[src/rtl/axi_aw_arb3.sv]
// Three-port AXI AW arbiter and channel mux with registered output slice and grant-order tracking.
// Optional grant-order FIFO is enabled by defining AXI_AW_ARB3_ORDER_FIFO_EN.
`timescale 1ns/1ps
module axi_aw_arb3 #(
  parameter int unsigned AW        = 32,
  parameter int unsigned IDW       = 4,
  parameter int unsigned ORD_DEPTH = 8
) (
  input  logic           aclk,
  input  logic           areset,
  input  logic           arb_en,
  input  logic [1:0]     arb_mode,
  input  logic [15:0]    weight0,
  input  logic [15:0]    weight1,
  input  logic [15:0]    weight2,
  input  logic           s0_awvalid,
  output logic           s0_awready,
  input  logic [AW-1:0]  s0_awaddr,
  input  logic [IDW-1:0] s0_awid,
  input  logic [7:0]     s0_awlen,
  input  logic           s1_awvalid,
  output logic           s1_awready,
  input  logic [AW-1:0]  s1_awaddr,
  input  logic [IDW-1:0] s1_awid,
  input  logic [7:0]     s1_awlen,
  input  logic           s2_awvalid,
  output logic           s2_awready,
  input  logic [AW-1:0]  s2_awaddr,
  input  logic [IDW-1:0] s2_awid,
  input  logic [7:0]     s2_awlen,
  output logic           m_awvalid,
  input  logic           m_awready,
  output logic [AW-1:0]  m_awaddr,
  output logic [IDW-1:0] m_awid,
  output logic [7:0]     m_awlen,
  output logic [1:0]     m_awsrc,
  output logic           wsel_valid,
  output logic [1:0]     wsel,
  input  logic           wsel_pop
);

  localparam int unsigned CNTW = 17;
  localparam logic [1:0]  MODE_RR  = 2'd1;
  localparam logic [1:0]  MODE_WGT = 2'd2;

  typedef struct packed {
    logic [AW-1:0]  addr;
    logic [IDW-1:0] id;
    logic [7:0]     len;
  } aw_pl_t;

  function automatic logic [1:0] inc3(input logic [1:0] p);
    return (p == 2'd2) ? 2'd0 : p + 2'd1;
  endfunction

  logic            m_awvalid_q;
  aw_pl_t          m_pl_q;
  logic [1:0]      m_awsrc_q;
  logic [1:0]      last_q, last_d;
  logic [CNTW-1:0] run_cnt_q, run_cnt_d;
  logic            en_prev_q;
  logic [1:0]      mode_prev_q;

  logic            can_load_c;
  logic [2:0]      req_c;
  logic [1:0]      fix_idx_c, rr_idx_c, pick_c;
  logic [1:0]      rr_c0, rr_c1, rr_c2;
  logic [15:0]     cur_w_c;
  logic            hold_c;
  logic            grant_c;
  logic            cfg_chg_c;
  aw_pl_t          pick_pl_c;

  // Request vector: ports 1 and 2 are masked off while arbitration is disabled
  always_comb begin
    req_c = {s2_awvalid & arb_en, s1_awvalid & arb_en, s0_awvalid};

    fix_idx_c = 2'd2;
    if (req_c[0])      fix_idx_c = 2'd0;
    else if (req_c[1]) fix_idx_c = 2'd1;

    rr_c0    = inc3(last_q);
    rr_c1    = inc3(rr_c0);
    rr_c2    = inc3(rr_c1);
    rr_idx_c = rr_c2;
    if (req_c[rr_c0])      rr_idx_c = rr_c0;
    else if (req_c[rr_c1]) rr_idx_c = rr_c1;

    case (last_q)
      2'd0:    cur_w_c = weight0;
      2'd1:    cur_w_c = weight1;
      default: cur_w_c = weight2;
    endcase
    hold_c = req_c[last_q] & (run_cnt_q <= CNTW'(cur_w_c));

    case (arb_mode)
      MODE_RR:  pick_c = rr_idx_c;
      MODE_WGT: pick_c = hold_c ? last_q : rr_idx_c;
      default:  pick_c = fix_idx_c;
    endcase
    if (!arb_en) pick_c = 2'd0;

    grant_c = can_load_c & (|req_c);
  end

  assign s0_awready = grant_c & (pick_c == 2'd0);
  assign s1_awready = grant_c & (pick_c == 2'd1);
  assign s2_awready = grant_c & (pick_c == 2'd2);

  always_comb begin
    case (pick_c)
      2'd0:    pick_pl_c = '{addr: s0_awaddr, id: s0_awid, len: s0_awlen};
      2'd1:    pick_pl_c = '{addr: s1_awaddr, id: s1_awid, len: s1_awlen};
      default: pick_pl_c = '{addr: s2_awaddr, id: s2_awid, len: s2_awlen};
    endcase
  end

  // Config samplers run through reset so a config held across reset is not seen as a change
  always_ff @(posedge aclk) begin
    en_prev_q   <= arb_en;
    mode_prev_q <= arb_mode;
  end
  assign cfg_chg_c = (arb_en != en_prev_q) | (arb_mode != mode_prev_q);

  always_comb begin
    last_d    = last_q;
    run_cnt_d = run_cnt_q;
    if (grant_c) begin
      last_d = pick_c;
      if (pick_c == last_q) run_cnt_d = (&run_cnt_q) ? run_cnt_q : run_cnt_q + CNTW'(1);
      else                  run_cnt_d = CNTW'(1);
    end
    if (cfg_chg_c) run_cnt_d = '0;
  end

  always_ff @(posedge aclk or posedge areset) begin
    if (areset) begin
      last_q    <= 2'd2;
      run_cnt_q <= '0;
    end else begin
      last_q    <= last_d;
      run_cnt_q <= run_cnt_d;
    end
  end

  // Output register slice
  always_ff @(posedge aclk or posedge areset) begin
    if (areset) begin
      m_awvalid_q <= 1'b0;
      m_pl_q      <= '0;
      m_awsrc_q   <= 2'd0;
    end else if (grant_c) begin
      m_awvalid_q <= 1'b1;
      m_pl_q      <= pick_pl_c;
      m_awsrc_q   <= pick_c;
    end else if (m_awready) begin
      m_awvalid_q <= 1'b0;
    end
  end

  assign m_awvalid = m_awvalid_q;
  assign m_awaddr  = m_pl_q.addr;
  assign m_awid    = m_pl_q.id;
  assign m_awlen   = m_pl_q.len;
  assign m_awsrc   = m_awsrc_q;

`ifdef AXI_AW_ARB3_ORDER_FIFO_EN
  localparam int unsigned PW = $clog2(ORD_DEPTH) + 1;

  logic [1:0]    ord_mem [ORD_DEPTH];
  logic [PW-1:0] wr_q, rd_q, wr_d, rd_d;
  logic          wsel_valid_q, wsel_valid_d;
  logic [1:0]    wsel_q, wsel_d;
  logic          full_c, push_c, pop_c;

  assign full_c     = (wr_q[PW-1] != rd_q[PW-1]) && (wr_q[PW-2:0] == rd_q[PW-2:0]);
  assign can_load_c = (!m_awvalid_q | m_awready) & !full_c;
  assign push_c     = grant_c;
  assign pop_c      = wsel_pop & wsel_valid_q;

  // Head register tracks the post-update FIFO state; a push into an empty slot bypasses the RAM
  always_comb begin
    wr_d         = wr_q + PW'(push_c);
    rd_d         = rd_q + PW'(pop_c);
    wsel_valid_d = (wr_d != rd_d);
    if (push_c && (rd_d[PW-2:0] == wr_q[PW-2:0])) wsel_d = pick_c;
    else                                          wsel_d = ord_mem[rd_d[PW-2:0]];
  end

  always_ff @(posedge aclk) begin
    if (push_c) ord_mem[wr_q[PW-2:0]] <= pick_c;
  end

  always_ff @(posedge aclk or posedge areset) begin
    if (areset) begin
      wr_q         <= '0;
      rd_q         <= '0;
      wsel_valid_q <= 1'b0;
      wsel_q       <= 2'd0;
    end else begin
      wr_q         <= wr_d;
      rd_q         <= rd_d;
      wsel_valid_q <= wsel_valid_d;
      wsel_q       <= wsel_d;
    end
  end

  assign wsel_valid = wsel_valid_q;
  assign wsel       = wsel_q;
`else
  logic unused_wsel_pop;

  assign can_load_c      = !m_awvalid_q | m_awready;
  assign wsel_valid      = 1'b0;
  assign wsel            = 2'd0;
  assign unused_wsel_pop = wsel_pop;
`endif

endmodule

[config.mk]
export PLATFORM = ihp-sg13g2
export DESIGN_NAME = axi_aw_arb3
export DESIGN_NICKNAME = d
export VERILOG_FILES = /design/src/rtl/axi_aw_arb3.sv
export SDC_FILE = /design/constraint.sdc
export NUM_CORES = 1
export LEC_CHECK = 0
export BUFFER_PORTS_ARGS = -buffer_cell sg13g2_buf_2
export CELL_PAD_IN_SITES_DETAIL_PLACEMENT = 0
export CELL_PAD_IN_SITES_GLOBAL_PLACEMENT = 1
export CORE_MARGIN = 18
export CORE_UTILIZATION = 35
export CTS_CLUSTER_DIAMETER = 50
export DETAILED_ROUTE_END_ITERATION = 16
export GPL_ROUTABILITY_DRIVEN = 0
export PLACE_DENSITY = 0.85
export SLEW_MARGIN = 5
export SYNTH_ARGS = -nofsm -noshare
export SYNTH_HDL_FRONTEND = slang
export SYNTH_SLANG_ARGS = --single-unit
[constraint.sdc]
create_clock -name aclk -period 2.9 [get_ports aclk]
set_input_delay 0.29 -clock aclk [delete_from_list [all_inputs] [get_ports aclk]]
set_output_delay 0.29 -clock aclk [all_outputs]
set_load 0.02 [all_outputs]
After elaboration in Yosys (flattened, before gate mapping) --
Index checks and enable logic that the tools add are counted.
Storage, ports and cells: register bits 69, input bits 190, output and inout port bits 53
Cells by class: add/subtract/negate cells 4, $lt $le $gt $ge 4, equal/unequal tests 12, mux-type cells 24, bitwise operators 9, reductions and logical operators 8
Operators by type and width (number):
- one-hot mux 44 bit (2 select lines) | 1
- 2-to-1 mux 17 bit | 4
- one-hot mux 16 bit (2 select lines) | 1
- 2-to-1 mux 2 bit | 9
- adder 17 x 1 -> 17 bit, second input constant | 1
- less-or-equal comparator 17 x 16 -> 1 bit | 1
- AND reduction 17 bit | 1
- equality test 2 bit, second input constant | 5
- less-than comparator 2 x 3 -> 1 bit, second input constant | 3
- bitwise AND 1 bit | 7
- adder 2 x 1 -> 2 bit, second input constant | 3
- binary-select mux 1 bit (select 2 bit) | 3
- equality test 2 x 1 -> 1 bit, second input constant | 3
- 2-to-1 mux 1 bit | 5
- logical NOT 2 bit | 2
- one-hot mux 2 bit (2 select lines) | 1
- nonzero test 2 bit | 2
- inequality test 3 bit, second input constant | 1
- OR reduction 3 bit | 1
- equality test 2 bit | 1
- inequality test 2 bit | 1
- OR 1 bit | 2
- AND reduction 2 bit | 1
- logical NOT 1 bit | 1
- inequality test 1 bit | 1

Depth between registers and ports, before layout --
Gate-level depths: netlist of the first run.
depth in word-level cells 15, gate-level depth with buffers 15

Worst setup path after synthesis of the first run --
No wires, ideal clock.
path type reg-to-output, start point reg last_q[0], end point out s0_awready, data arrival time 1.808 ns, data required time 2.610 ns, slack 0.802 ns, stages on the path, launching flop included 14, path buffers 4, cells stage by stage dfrbpq_1 > buf_16 > buf_16 > mux2_1 > o21ai_1 > xor2_1 > nand4_1 > nor4_1 > a21o_1 > a221oi_1 > a21o_1 > a221oi_1 > buf_4 > buf_8
Between the ends: cells in the longest elaborated chain, start to end 13, elaborated cells between the ends (all ways) 27, classes of those cells 3 x add/sub; 1 x order compare; 4 x eq/ne; 15 x mux; 2 x bitwise; 2 x reduce/logical
Ends and longest elaborated chain:
- from (decl) | line 59 | logic [1:0] last_q, last_d;
- from (signal assigned) | line 141 | last_q <= last_d;
- adder 2 x 1 -> 2 bit / equality test 2 bit (equally long branches) | line 53 | return (p == 2'd2) ? 2'd0 : p + 2'd1;
- 2-to-1 mux 2 bit | line 53
- adder 2 x 1 -> 2 bit / equality test 2 bit (equally long branches) | line 53
- 2-to-1 mux 2 bit | line 53
- adder 2 x 1 -> 2 bit, or another cell as far along | line 53
- 2-to-1 mux 2 bit / 2-to-1 mux 1 bit (equally long branches) | line 53, 87
- 2-to-1 mux 2 bit | line 87 | else if (req_c[rr_c1]) rr_idx_c = rr_c1;
- 2-to-1 mux 2 bit | line 86 | if (req_c[rr_c0]) rr_idx_c = rr_c0;
- 2-to-1 mux 2 bit | line 98 | MODE_WGT: pick_c = hold_c ? last_q : rr_idx_c;
- one-hot mux 2 bit (2 select lines) * | line 96 | case (arb_mode)
- 2-to-1 mux 2 bit * | line 101 | if (!arb_en) pick_c = 2'd0;
- logical NOT 2 bit * | line 106 | assign s0_awready = grant_c & (pick_c == 2'd0);
- bitwise AND 1 bit * | line 106
- to (decl) | line 17 | output logic s0_awready,
Every way passes the cells marked *; elsewhere a longest branch is shown, timed or not. The select of a mux whose other input is x is not followed.

Worst setup path in the final report of the first run --
start point reg last_q[0], end point out s2_awready
Between the ends: cells in the longest elaborated chain, start to end 13, elaborated cells between the ends (all ways) 27, classes of those cells 3 x add/sub; 1 x order compare; 5 x eq/ne; 15 x mux; 2 x bitwise; 1 x reduce/logical
Ends and longest elaborated chain:
- adder 2 x 1 -> 2 bit / equality test 2 bit (equally long branches) | line 53
- 2-to-1 mux 2 bit | line 53
- adder 2 x 1 -> 2 bit / equality test 2 bit (equally long branches) | line 53
- 2-to-1 mux 2 bit | line 53
- adder 2 x 1 -> 2 bit, or another cell as far along | line 53
- 2-to-1 mux 2 bit / 2-to-1 mux 1 bit (equally long branches) | line 53, 87
- 2-to-1 mux 2 bit | line 87
- 2-to-1 mux 2 bit | line 86
- 2-to-1 mux 2 bit | line 98
- one-hot mux 2 bit (2 select lines) * | line 96
- 2-to-1 mux 2 bit * | line 101
- equality test 2 bit * | line 108 | assign s2_awready = grant_c & (pick_c == 2'd2);
- bitwise AND 1 bit * | line 108
- to (decl) | line 27 | output logic s2_awready,
Marked as above.

==> impl_metrics.xml, run 1 <==
<?xml version="1.0" encoding="UTF-8"?>
<metrics>
  <group name="global_route">
    <metric name="overflow" unit="">0</metric>
    <metric name="grt_usage" unit="">0.08534</metric>
    <metric name="grt_max_degree" unit="">17</metric>
    <metric name="grt_antenna_before_repair" unit="">0</metric>
    <metric name="grt_first_pass_wirelength" unit="um">37630</metric>
    <metric name="number_of_global_route_vias_before_repair" unit="">5555</metric>
  </group>
  <group name="sta">
    <metric name="timing.fmax" unit="GHz">0.3744</metric>
    <metric name="finalHoldWorstSlack" unit="ps">141.6</metric>
    <metric name="tightestPinTransition" unit="ps">379.4</metric>
    <metric name="slew_headroom" unit="">0.8487</metric>
    <metric name="hold_violations" unit="">0</metric>
    <metric name="fanout_violations" unit="">1</metric>
    <metric name="fin_crit_sh" unit="">0.9209</metric>
    <metric name="setup_skew_after_layout" unit="ps">4.598</metric>
    <metric name="timing.final.max_slew_violations" unit="">0</metric>
    <metric name="setup_viol_count_final" unit="">0</metric>
    <metric name="setup_repair_after_global_routing_missed_its_margin" unit="">no</metric>
    <metric name="period_needed" unit="ps">2671</metric>
    <metric name="final.setup.tns" unit="ps">0</metric>
  </group>
  <group name="route">
    <metric name="drt_pre_antenna_iters" unit="">4</metric>
    <metric name="drt-wirelength-per-cell" unit="um">27.25</metric>
    <metric name="drtIter0Drc" unit="">187</metric>
    <metric name="wirelength" unit="um">24770</metric>
    <metric name="post_drt_via_cell_ratio" unit="">5.795</metric>
    <metric name="antenna_left" unit="">0</metric>
    <metric name="vias" unit="">5268</metric>
    <metric name="drc_errors" unit="">0</metric>
  </group>
  <group name="synthesis">
    <metric name="synth_unique_cells" unit="">34</metric>
    <metric name="ys_seq_elements" unit="">68</metric>
    <metric name="yosys_warnings" unit="">1</metric>
    <metric name="yosys.cell_count.top_type" unit="">sg13g2_nand2_1</metric>
    <metric name="ys_top_cells_by_count" unit="">sg13g2_nand2_1 (116), sg13g2_dfrbpq_1 (68), sg13g2_nand3_1 (60), sg13g2_a22oi_1 (52), sg13g2_o21ai_1 (36)</metric>
    <metric name="ys.flop_type" unit="">sg13g2_dfrbpq_1</metric>
    <metric name="fraction_of_post_synthesis_cell_area_in_the_top_cell_type_by_area" unit="">0.3745</metric>
    <metric name="cell_area_after_technology_mapping" unit="um2">8896</metric>
    <metric name="synth_top_area_cell" unit="">sg13g2_dfrbpq_1</metric>
    <metric name="syn_avg_cell_area" unit="um2">14.35</metric>
    <metric name="synth.top_cells.by_area" unit="">sg13g2_dfrbpq_1 (37%), sg13g2_nand2_1 (9.5%), sg13g2_a22oi_1 (6.3%)</metric>
    <metric name="synthCells" unit="">620</metric>
    <metric name="seq_area_frac_synth" unit="">0.3745</metric>
  </group>
  <group name="min_path">
    <metric name="holdPathStages" unit="">1</metric>
    <metric name="whs_endpoint" unit="">mode_prev_q[1]</metric>
    <metric name="hold_start" unit="">arb_mode[1]</metric>
    <metric name="hold_path_class" unit="">primary input to flip-flop</metric>
  </group>
  <group name="setup_path">
    <metric name="worst_path_max_delay_cell" unit="">sg13g2_and4_2</metric>
    <metric name="critical_path.top_delay_family" unit="">compound AO/OA/AOI/OAI gates</metric>
    <metric name="cp_endpoint_kind" unit="">primary output</metric>
    <metric name="cpMostUsedCell" unit="">sg13g2_a21o_1</metric>
    <metric name="path_cells" unit="">buf_1 &gt; mux2_1 &gt; o21ai_1 &gt; xnor2_1 &gt; nor4_1 &gt; a221oi_1 &gt; a21o_1 &gt; a21o_1 &gt; a22oi_1 &gt; and4_2 &gt; buf_2</metric>
    <metric name="worst_r2r_path_depth" unit="">15</metric>
    <metric name="timing.rr.start" unit="">last_q[0]</metric>
    <metric name="r2r_setup_slack" unit="ps">350</metric>
    <metric name="timing.critical_path.required" unit="ps">2610</metric>
    <metric name="arrival" unit="ps">2380</metric>
    <metric name="rr_endpoint" unit="">run_cnt_q[1]</metric>
    <metric name="crit_fanout" unit="">7</metric>
    <metric name="critical_path.startpoint_type" unit="">flip-flop</metric>
    <metric name="critical_path.n_buffers_inverters" unit="">2</metric>
    <metric name="critPathMaxStageDelay" unit="ps">300</metric>
    <metric name="setup.worst_path.class" unit="">flip-flop to primary output</metric>
  </group>
  <group name="floorplan">
    <metric name="die_height" unit="um">195.4</metric>
    <metric name="die_area" unit="um2">38190</metric>
    <metric name="fp-row-count" unit="">41</metric>
    <metric name="io-pin-count" unit="">243</metric>
    <metric name="initial_core_util" unit="">0.3613</metric>
    <metric name="die-width" unit="um">195.4</metric>
    <metric name="design.core.area" unit="um2">24620</metric>
    <metric name="well_tap_count" unit="">0</metric>
  </group>
  <group name="clock_tree">
    <metric name="tritoncts" unit="">done</metric>
    <metric name="cts_buffers" unit="">17</metric>
    <metric name="cts_hold_repair.buffers" unit="">0</metric>
    <metric name="cts_max_path_buffers" unit="">2</metric>
    <metric name="clock_tree.root_cell" unit="">sg13g2_buf_8</metric>
    <metric name="cts_htree_levels" unit="">4</metric>
    <metric name="clock_latency_on_the_worst_skew_pair" unit="ps">290</metric>
    <metric name="clkSlewWorstSetupHoldPaths" unit="ps">30</metric>
    <metric name="cts_num_sinks" unit="">68</metric>
  </group>
  <group name="final_layout">
    <metric name="insertedDiodeCount" unit="">0</metric>
    <metric name="post_route_cells_drive_above_1_share" unit="">0.3113</metric>
    <metric name="area_growth" unit="%">31.39</metric>
    <metric name="finalNetCount" unit="">1089</metric>
    <metric name="final_cells" unit="">909</metric>
  </group>
  <group name="place">
    <metric name="hpwl" unit="um">20770</metric>
    <metric name="buffer_ports.inserted" unit="">238</metric>
    <metric name="post-place-cells" unit="">879</metric>
  </group>
  <group name="outcome">
    <metric name="outcome" unit="">finished, violations left</metric>
    <metric name="violations" unit="">max-fanout violations</metric>
  </group>
  <group name="run">
    <metric name="number_of_violations_of_the_max_capacitance_limit" unit="">0</metric>
  </group>
  <group name="power">
    <metric name="ir_drop" unit="mV">7.708</metric>
    <metric name="power_leakage" unit="nW">878.6</metric>
    <metric name="power_density" unit="nW/um2">269.0</metric>
  </group>
</metrics>
==> registers in the layout (all words and copies together) (netlist names) <==
name and cells:
m_awid 4, run_cnt_q 17, mode_prev_q 2, en_prev_q 1, last_q 2, m_awsrc 1, m_awaddr 32, m_awlen 8
m_awvalid 1
==> metal layers <==
layer | share of wire | wire length (um) | GRT usage
Metal5 | 0 | 0 | 0
Metal2 | 0.46 | 11440 | 0.1856
Metal4 | 0.014 | 353 | 0
Metal3 | 0.52 | 12980 | 0.1580
==> layout make-up <==
type | count | area (um2)
clock inverter | 12 | 65.32
tie | 6 | 43.55
clock buffer | 17 | 749.3
fill | 1522 | 12930
sequential | 68 | 3331
multi-input combinational | 470 | 4587
inverter | 25 | 137.9
timing repair buffer | 311 | 2774
==> what timing repair did <==
item                                    4_1_cts  5_1_grt
gates resized for setup                       0        2
endpoints found under the setup margin        0        3
setup buffers                                 0        1
==> where the power goes <==
| part | internal (W) | switching (W) | total (W) |
|---|---|---|---|
| logic | 0.000235 | 0.000285 | 0.000521 |
| registers | 0.00140 | 0.0000391 | 0.00144 |
| clock network | 0.000836 | 0.000347 | 0.00118 |
==> cells by family after synthesis <==
group / after synthesis / share of synthesized area
XOR/XNOR: 14 / 0.02285
AND/OR/NAND/NOR: 292 / 0.2770
flip-flops: 68 / 0.3745
buffers and inverters: 80 / 0.1085
other: 2 / 0.001632
multiplexers: 22 / 0.04488
AO/OA/AOI/OAI: 142 / 0.1705
==> per-stage QoR <==
step | total power [W] | setup slack (ps) | utilization | cell area [um2]
global placement | 0.001963 | 324.0 | 0.4412 | 10860
finish | 0.003144 | 229.4 | 0.4747 | 11690
global route | 0.003257 | 26.72 | 0.4747 | 11690
CTS | 0.003166 | 87.64 | 0.4742 | 11680
floorplan | 0.001748 | 801.7 | - | 8925
detailed placement | 0.001968 | 292.7 | 0.4412 | 10860
==> worst max-delay path by stage <==
stage	start	cells past startpoint	slack, ps	to
after floorplan	last_q[0]	13	800	s0_awready
after global placement	last_q[0]	15	320	m_awaddr[21]
after detailed placement	last_q[0]	14	290	m_awaddr[31]
after CTS	last_q[0]	11	90	s2_awready
after global routing	last_q[0]	11	30	s2_awready
final	last_q[0]	11	230	s2_awready
==> placed cells by master (no fill, tap or decap), types with 4 or more instances in the layout <==
master | Yosys | layout
sg13g2_a221oi_1 | 8 | 8
sg13g2_a21oi_2 | 11 | 11
sg13g2_o21ai_1 | 36 | 36
sg13g2_nand2b_1 | 5 | 5
sg13g2_a22oi_1 | 52 | 52
sg13g2_or2_1 | 8 | 8
sg13g2_buf_16 | 7 | 16
sg13g2_and2_1 | 16 | 16
sg13g2_dfrbpq_1 | 68 | 68
sg13g2_nor2b_1 | 16 | 16
sg13g2_nor4_1 | 6 | 6
sg13g2_nand4_1 | 7 | 7
sg13g2_buf_2 | 14 | 246
sg13g2_nor2_1 | 27 | 27
sg13g2_buf_8 | 7 | 4
sg13g2_a21o_1 | 9 | 9
sg13g2_inv_1 | 24 | 36
sg13g2_mux2_1 | 22 | 22
sg13g2_buf_1 | 24 | 59
sg13g2_nand2_1 | 116 | 116
sg13g2_a21oi_1 | 26 | 26
sg13g2_xnor2_1 | 13 | 13
sg13g2_nand3_1 | 60 | 60
sg13g2_nor3_1 | 21 | 21
Power figures use the tool's default switching activity.
==> run 2, diff against run 1 <==
Settings changed: CORE_ASPECT_RATIO set to 0.8.
==> impl_metrics.xml, run 2 (synthesis gave the netlist of run 1 again) <==
<?xml version="1.0" encoding="UTF-8"?>
<metrics>
  <group name="outcome">
    <metric name="outcome" unit="">finished, violations left</metric>
    <metric name="violations" unit="">max-fanout violations</metric>
  </group>
  <group name="min_path">
    <metric name="holdPathStages" unit="">1</metric>
    <metric name="hold_start" unit="">arb_mode[1]</metric>
    <metric name="hold_path_class" unit="">primary input to flip-flop</metric>
  </group>
  <group name="floorplan">
    <metric name="design.core.area" unit="um2">24840</metric>
    <metric name="initial_core_util" unit="">0.3581</metric>
    <metric name="well_tap_count" unit="">0</metric>
    <metric name="fp-row-count" unit="">37</metric>
    <metric name="die_height" unit="um">178.6</metric>
    <metric name="io-pin-count" unit="">243</metric>
    <metric name="die-width" unit="um">214.2</metric>
    <metric name="die_area" unit="um2">38260</metric>
  </group>
  <group name="sta">
    <metric name="setup_viol_count_final" unit="">0</metric>
    <metric name="slew_headroom" unit="">0.8785</metric>
    <metric name="period_needed" unit="ps">2691</metric>
    <metric name="fanout_violations" unit="">1</metric>
    <metric name="tightestPinTransition" unit="ps">304.6</metric>
    <metric name="timing.final.max_slew_violations" unit="">0</metric>
    <metric name="setup_repair_after_global_routing_missed_its_margin" unit="">no</metric>
    <metric name="setup_skew_after_layout" unit="ps">3.177</metric>
    <metric name="timing.fmax" unit="GHz">0.3716</metric>
    <metric name="fin_crit_sh" unit="">0.9279</metric>
    <metric name="hold_violations" unit="">0</metric>
    <metric name="final.setup.tns" unit="ps">0</metric>
  </group>
  <group name="global_route">
    <metric name="grt_util_metal4" unit="">0</metric>
    <metric name="grt.metal2_usage" unit="">0.1957</metric>
    <metric name="grt_most_used_layer" unit="">Metal2</metric>
    <metric name="grt_usage" unit="">0.08151</metric>
    <metric name="number_of_global_route_vias_before_repair" unit="">5486</metric>
    <metric name="grt_max_degree" unit="">17</metric>
    <metric name="grt_antenna_before_repair" unit="">0</metric>
    <metric name="overflow" unit="">0</metric>
    <metric name="grt_util_metal3" unit="">0.1365</metric>
    <metric name="grt_first_pass_wirelength" unit="um">36030</metric>
  </group>
  <group name="route">
    <metric name="drtIter0Drc" unit="">221</metric>
    <metric name="drt-wirelength-per-cell" unit="um">26.31</metric>
    <metric name="vias" unit="">5180</metric>
    <metric name="drt_pre_antenna_iters" unit="">4</metric>
    <metric name="post_drt_via_cell_ratio" unit="">5.680</metric>
    <metric name="drc_errors" unit="">0</metric>
    <metric name="wirelength" unit="um">23990</metric>
    <metric name="antenna_left" unit="">0</metric>
  </group>
  <group name="power">
    <metric name="switching_share" unit="">0.2109</metric>
    <metric name="switchingPower" unit="W">0.0006646</metric>
    <metric name="internal_power" unit="W">0.002485</metric>
    <metric name="total_power" unit="W">0.003151</metric>
    <metric name="power_share_of_the_clock_group" unit="">0.374</metric>
    <metric name="power.share.sequential" unit="">0.456</metric>
    <metric name="ir_drop" unit="mV">5.568</metric>
    <metric name="combPwrFrac" unit="">0.170</metric>
    <metric name="power_density" unit="nW/um2">266.6</metric>
    <metric name="power_leakage" unit="nW">888.8</metric>
  </group>
  <group name="clock_tree">
    <metric name="clock_latency_on_the_worst_skew_pair" unit="ps">290</metric>
    <metric name="tritoncts" unit="">done</metric>
    <metric name="clkSlewWorstSetupHoldPaths" unit="ps">30</metric>
    <metric name="cts_max_path_buffers" unit="">2</metric>
    <metric name="cts_htree_levels" unit="">4</metric>
    <metric name="cts_buffers" unit="">17</metric>
    <metric name="cts_hold_repair.buffers" unit="">0</metric>
    <metric name="cts_num_sinks" unit="">68</metric>
    <metric name="clock_tree.root_cell" unit="">sg13g2_buf_8</metric>
  </group>
  <group name="setup_path">
    <metric name="timing.rr.start" unit="">last_q[1]</metric>
    <metric name="timing.critical_path.required" unit="ps">2610</metric>
    <metric name="setup.worst_path.class" unit="">flip-flop to primary output</metric>
    <metric name="crit_fanout" unit="">8</metric>
    <metric name="setup.worst_path.start" unit="">last_q[1]</metric>
    <metric name="arrival" unit="ps">2400</metric>
    <metric name="critical_path.startpoint_type" unit="">flip-flop</metric>
    <metric name="worst_r2r_path_depth" unit="">18</metric>
    <metric name="cp_endpoint_kind" unit="">primary output</metric>
  </group>
  <group name="final_layout">
    <metric name="fillCellCount" unit="">1510</metric>
    <metric name="total_area_of_multi_input_combinational_cells" unit="um2">4589</metric>
    <metric name="final_cells" unit="">912</metric>
    <metric name="largest_reg_flops" unit="">32</metric>
    <metric name="final_cell_mix" unit="">sg13g2_buf_2 (249), sg13g2_nand2_1 (116), sg13g2_dfrbpq_1 (68)</metric>
    <metric name="area_growth" unit="%">32.84</metric>
    <metric name="post_route_cells_drive_above_1_share" unit="">0.3202</metric>
    <metric name="insertedDiodeCount" unit="">0</metric>
    <metric name="final_common_cell" unit="">sg13g2_buf_2</metric>
    <metric name="finalNetCount" unit="">1092</metric>
    <metric name="seq_area" unit="um2">3331</metric>
    <metric name="post-route-cell-area" unit="um2">11820</metric>
  </group>
  <group name="place">
    <metric name="placedInstanceArea" unit="um2">10960</metric>
    <metric name="buffer_ports.inserted" unit="">238</metric>
    <metric name="hpwl" unit="um">20080</metric>
    <metric name="post-place-cells" unit="">879</metric>
  </group>
  <group name="run">
    <metric name="number_of_violations_of_the_max_capacitance_limit" unit="">0</metric>
  </group>
</metrics>
## run 2: cell types whose count changed in the layout (fill, tap and decap cells not counted), sizes merged
cell  previous run  this run
buf            328       331
## run 2: metal layers
layer / share of wire / vias up / wire length (um)
Metal5: 0 / - / 0
Metal4: 0.0095 / 0 / 229
Metal3: 0.45 / 52 / 10680
Metal2: 0.55 / 2340 / 13080
Metal1: - / 2788 / -
## run 2: worst paths after layout
kind                                        to  slack (ps)
worst max-delay path                s1_awready         210
worst min-delay path            mode_prev_q[1]         150
worst max register to register      m_awlen[6]         360
worst min register to register      m_awsrc[1]         310
max in group asynchronous         run_cnt_q[7]        1990
min in group asynchronous          m_awaddr[9]         330
## run 2: area by class of cell
class                   instances  share of cell area
clock buffers                  17             0.06341
clock inverters                12            0.005527
inverters                      25             0.01167
multi-input cells             470              0.3883
flip-flops and latches         68              0.2819
tie cells                       6            0.003685
repair buffers                314              0.2455
## run 2: per-stage QoR
stage / util / setup WS (ps) / hold WS (ps)
final: 0.4757 / 209.1 / 146.4
after global routing: 0.4757 / 1.184 / 127.0
after CTS: 0.4741 / 1.303 / 127.5
after detailed placement: 0.4413 / 277.5 / 303.1
after global placement: 0.4413 / 288.4 / 298.5
after floorplan: - / 801.7 / 301.0
## run 2: critical path, stage by stage, from the launching register on
cell             delay (ps)
sg13g2_dfrbpq_1         250
sg13g2_buf_2            170
sg13g2_buf_8            100
sg13g2_buf_2            110
sg13g2_nor2b_1           50
sg13g2_a21oi_2          100
sg13g2_nor3_1            60
sg13g2_nor4_1           160
sg13g2_a21o_1           150
sg13g2_nand3_1           90
sg13g2_buf_4            100
sg13g2_a221oi_1         210
sg13g2_a21o_1           140
sg13g2_and4_2           270
sg13g2_buf_2            140
## run 2: power groups by stage
stage,logic (W),registers [W],clock network (W)
after floorplan,0.000243,0.00150,0
after global placement,0.000532,0.00144,0
after detailed placement,0.000535,0.00145,0
after CTS,0.000535,0.00144,0.00120
after global routing,0.000583,0.00144,0.00124
final,0.000535,0.00144,0.00118
## run 2: repair_timing
item / 4_1_cts / 5_1_grt
endpoints found under the hold margin: 0 / 0
gates resized for setup: 0 / 2
setup buffers: 0 / 4
endpoints found under the setup margin: 0 / 3
==> run 3, diff against run 2 <==
Settings changed: BUFFER_PORTS_ARGS -buffer_cell sg13g2_buf_2 to -buffer_cell sg13g2_buf_4.
==> impl_metrics.xml, run 3 (synthesis gave the netlist of run 1 again) <==
<?xml version="1.0" encoding="UTF-8"?>
<metrics>
  <group name="floorplan">
    <metric name="design.core.area" unit="um2">24840</metric>
    <metric name="well_tap_count" unit="">0</metric>
    <metric name="die_height" unit="um">178.6</metric>
    <metric name="die_area" unit="um2">38260</metric>
    <metric name="io-pin-count" unit="">243</metric>
    <metric name="die-width" unit="um">214.2</metric>
    <metric name="initial_core_util" unit="">0.3581</metric>
    <metric name="fp-row-count" unit="">37</metric>
  </group>
  <group name="setup_path">
    <metric name="setup.worst_path.class" unit="">flip-flop to primary output</metric>
    <metric name="arrival" unit="ps">2400</metric>
    <metric name="critical_path.startpoint_type" unit="">flip-flop</metric>
    <metric name="cp_endpoint_kind" unit="">primary output</metric>
    <metric name="timing.critical_path.required" unit="ps">2610</metric>
    <metric name="crit_fanout" unit="">7</metric>
  </group>
  <group name="final_layout">
    <metric name="area_growth" unit="%">45.97</metric>
    <metric name="final_cell_mix" unit="">sg13g2_buf_4 (243), sg13g2_nand2_1 (116), sg13g2_dfrbpq_1 (67)</metric>
    <metric name="finish.utilization" unit="">0.5228</metric>
    <metric name="insertedDiodeCount" unit="">0</metric>
    <metric name="post_route_cells_drive_above_1_share" unit="">0.3146</metric>
    <metric name="fillCellCount" unit="">1445</metric>
    <metric name="finalNetCount" unit="">1089</metric>
    <metric name="largest_reg_flops" unit="">32</metric>
    <metric name="final_common_cell" unit="">sg13g2_buf_4</metric>
    <metric name="post-route-cell-area" unit="um2">12990</metric>
  </group>
  <group name="sta">
    <metric name="timing.final.max_slew_violations" unit="">0</metric>
    <metric name="period_needed" unit="ps">2690</metric>
    <metric name="fanout_violations" unit="">1</metric>
    <metric name="setup_repair_after_global_routing_missed_its_margin" unit="">no</metric>
    <metric name="hold_violations" unit="">0</metric>
    <metric name="slew_headroom" unit="">0.8477</metric>
    <metric name="fin_crit_sh" unit="">0.9276</metric>
    <metric name="final.setup.tns" unit="ps">0</metric>
    <metric name="tightestPinTransition" unit="ps">381.8</metric>
    <metric name="timing.fmax" unit="GHz">0.3717</metric>
    <metric name="setup_viol_count_final" unit="">0</metric>
    <metric name="setup_skew_after_layout" unit="ps">4.643</metric>
  </group>
  <group name="global_route">
    <metric name="overflow" unit="">0</metric>
    <metric name="grt_first_pass_wirelength" unit="um">38290</metric>
    <metric name="grt_usage" unit="">0.08788</metric>
    <metric name="grt_antenna_before_repair" unit="">0</metric>
    <metric name="grt_max_degree" unit="">17</metric>
    <metric name="number_of_global_route_vias_before_repair" unit="">5562</metric>
  </group>
  <group name="clock_tree">
    <metric name="cts_num_sinks" unit="">68</metric>
    <metric name="cts_hold_repair.buffers" unit="">0</metric>
    <metric name="cts_max_path_buffers" unit="">2</metric>
    <metric name="cts_htree_levels" unit="">4</metric>
    <metric name="cts_buffers" unit="">17</metric>
    <metric name="clock_tree.root_cell" unit="">sg13g2_buf_8</metric>
    <metric name="clock_latency_on_the_worst_skew_pair" unit="ps">290</metric>
    <metric name="tritoncts" unit="">done</metric>
    <metric name="clkSlewWorstSetupHoldPaths" unit="ps">30</metric>
  </group>
  <group name="power">
    <metric name="ir_drop" unit="mV">11.62</metric>
    <metric name="power_density" unit="nW/um2">249.9</metric>
    <metric name="power_leakage" unit="nW">847.7</metric>
  </group>
  <group name="route">
    <metric name="drt_pre_antenna_iters" unit="">4</metric>
    <metric name="antenna_left" unit="">0</metric>
    <metric name="drtIter0Drc" unit="">329</metric>
    <metric name="post_drt_via_cell_ratio" unit="">5.666</metric>
    <metric name="drt-wirelength-per-cell" unit="um">27.79</metric>
    <metric name="drc_errors" unit="">0</metric>
    <metric name="vias" unit="">5150</metric>
    <metric name="wirelength" unit="um">25260</metric>
  </group>
  <group name="outcome">
    <metric name="outcome" unit="">finished, violations left</metric>
    <metric name="violations" unit="">max-fanout violations</metric>
  </group>
  <group name="place">
    <metric name="buffer_ports.inserted" unit="">238</metric>
    <metric name="placedInstanceArea" unit="um2">12130</metric>
    <metric name="hpwl" unit="um">21310</metric>
  </group>
  <group name="run">
    <metric name="number_of_violations_of_the_max_capacitance_limit" unit="">0</metric>
  </group>
  <group name="min_path">
    <metric name="hold_path_class" unit="">primary input to flip-flop</metric>
  </group>
</metrics>
==> run 3: changes by cell type in the layout (fill, tap and decap cells not counted), sizes merged <==
cell and delta:
buf -3
==> run 3: per-stage QoR <==
step / hold slack [ps] / total power [W] / std cells / setup WS, ps
2_1_floorplan: 301.0 / 0.001748 / 624 / 801.7
3_3_place_gp: 303.8 / 0.002071 / 878 / 296.1
3_5_place_dp: 313.5 / 0.002078 / 878 / 278.7
4_1_cts: 84.27 / 0.003272 / 907 / 60.54
5_1_grt: 75.51 / 0.003365 / 909 / 1.495
6_report: 98.37 / 0.003245 / 909 / 209.8
==> run 3: path summary, 6_finish.rpt <==
path / from / slack [ps] / end / depth (start not counted)
max: last_q[1] / 210 / s0_awready / 12
min: arb_mode[0] / 100 / mode_prev_q[0] / 1
max reg2reg: last_q[1] / 410 / m_awaddr[31] / 14
min reg2reg: m_awsrc[1] / 320 / m_awsrc[1] / 1
max in group asynchronous: areset / 1850 / m_awlen[2] / 5
min in group asynchronous: areset / 280 / m_awaddr[16] / 2
==> run 3: power by group <==
group          total (W)  switching [W]  internal (W)
clock network    0.00118       0.000342      0.000836
logic           0.000625       0.000287      0.000338
registers        0.00144      0.0000411       0.00140
total            0.00324       0.000670       0.00257
==> run 3: area by class of cell <==
type	count	area, um2	share of cell area
Clock inverter	12	65.32	0.005030
Timing Repair Buffer	311	4072	0.3135
Inverter	25	137.9	0.01062
Sequential cell	68	3333	0.2567
Clock buffer	17	749.3	0.05771
Tie cell	6	43.55	0.003353
Multi-Input combinational cell	470	4585	0.3531
==> run 3: what timing repair did <==
item / 4_1_cts / 5_1_grt
setup endpoints to repair: 0 / 4
gates resized for setup: 0 / 7
setup buffers: 0 / 2
==> run 3: metal layers <==
metal / GRT usage / wire length, um
Metal5: 0 / 0
Metal4: 0 / 303
Metal3: 0.1413 / 10910
Metal2: 0.2186 / 14050
==> run 3: worst max-delay path, stage by stage, from the launching register on <==
cell             delay, ps
sg13g2_dfrbpq_1        240
sg13g2_buf_2           140
sg13g2_buf_2           140
sg13g2_mux2_1          190
sg13g2_a22oi_1         150
sg13g2_nand4_1         140
sg13g2_nor4_1          200
sg13g2_a21o_1          190
sg13g2_a221oi_1        130
sg13g2_a21o_1          150
sg13g2_a221oi_1        170
sg13g2_buf_4           160
sg13g2_buf_4           110
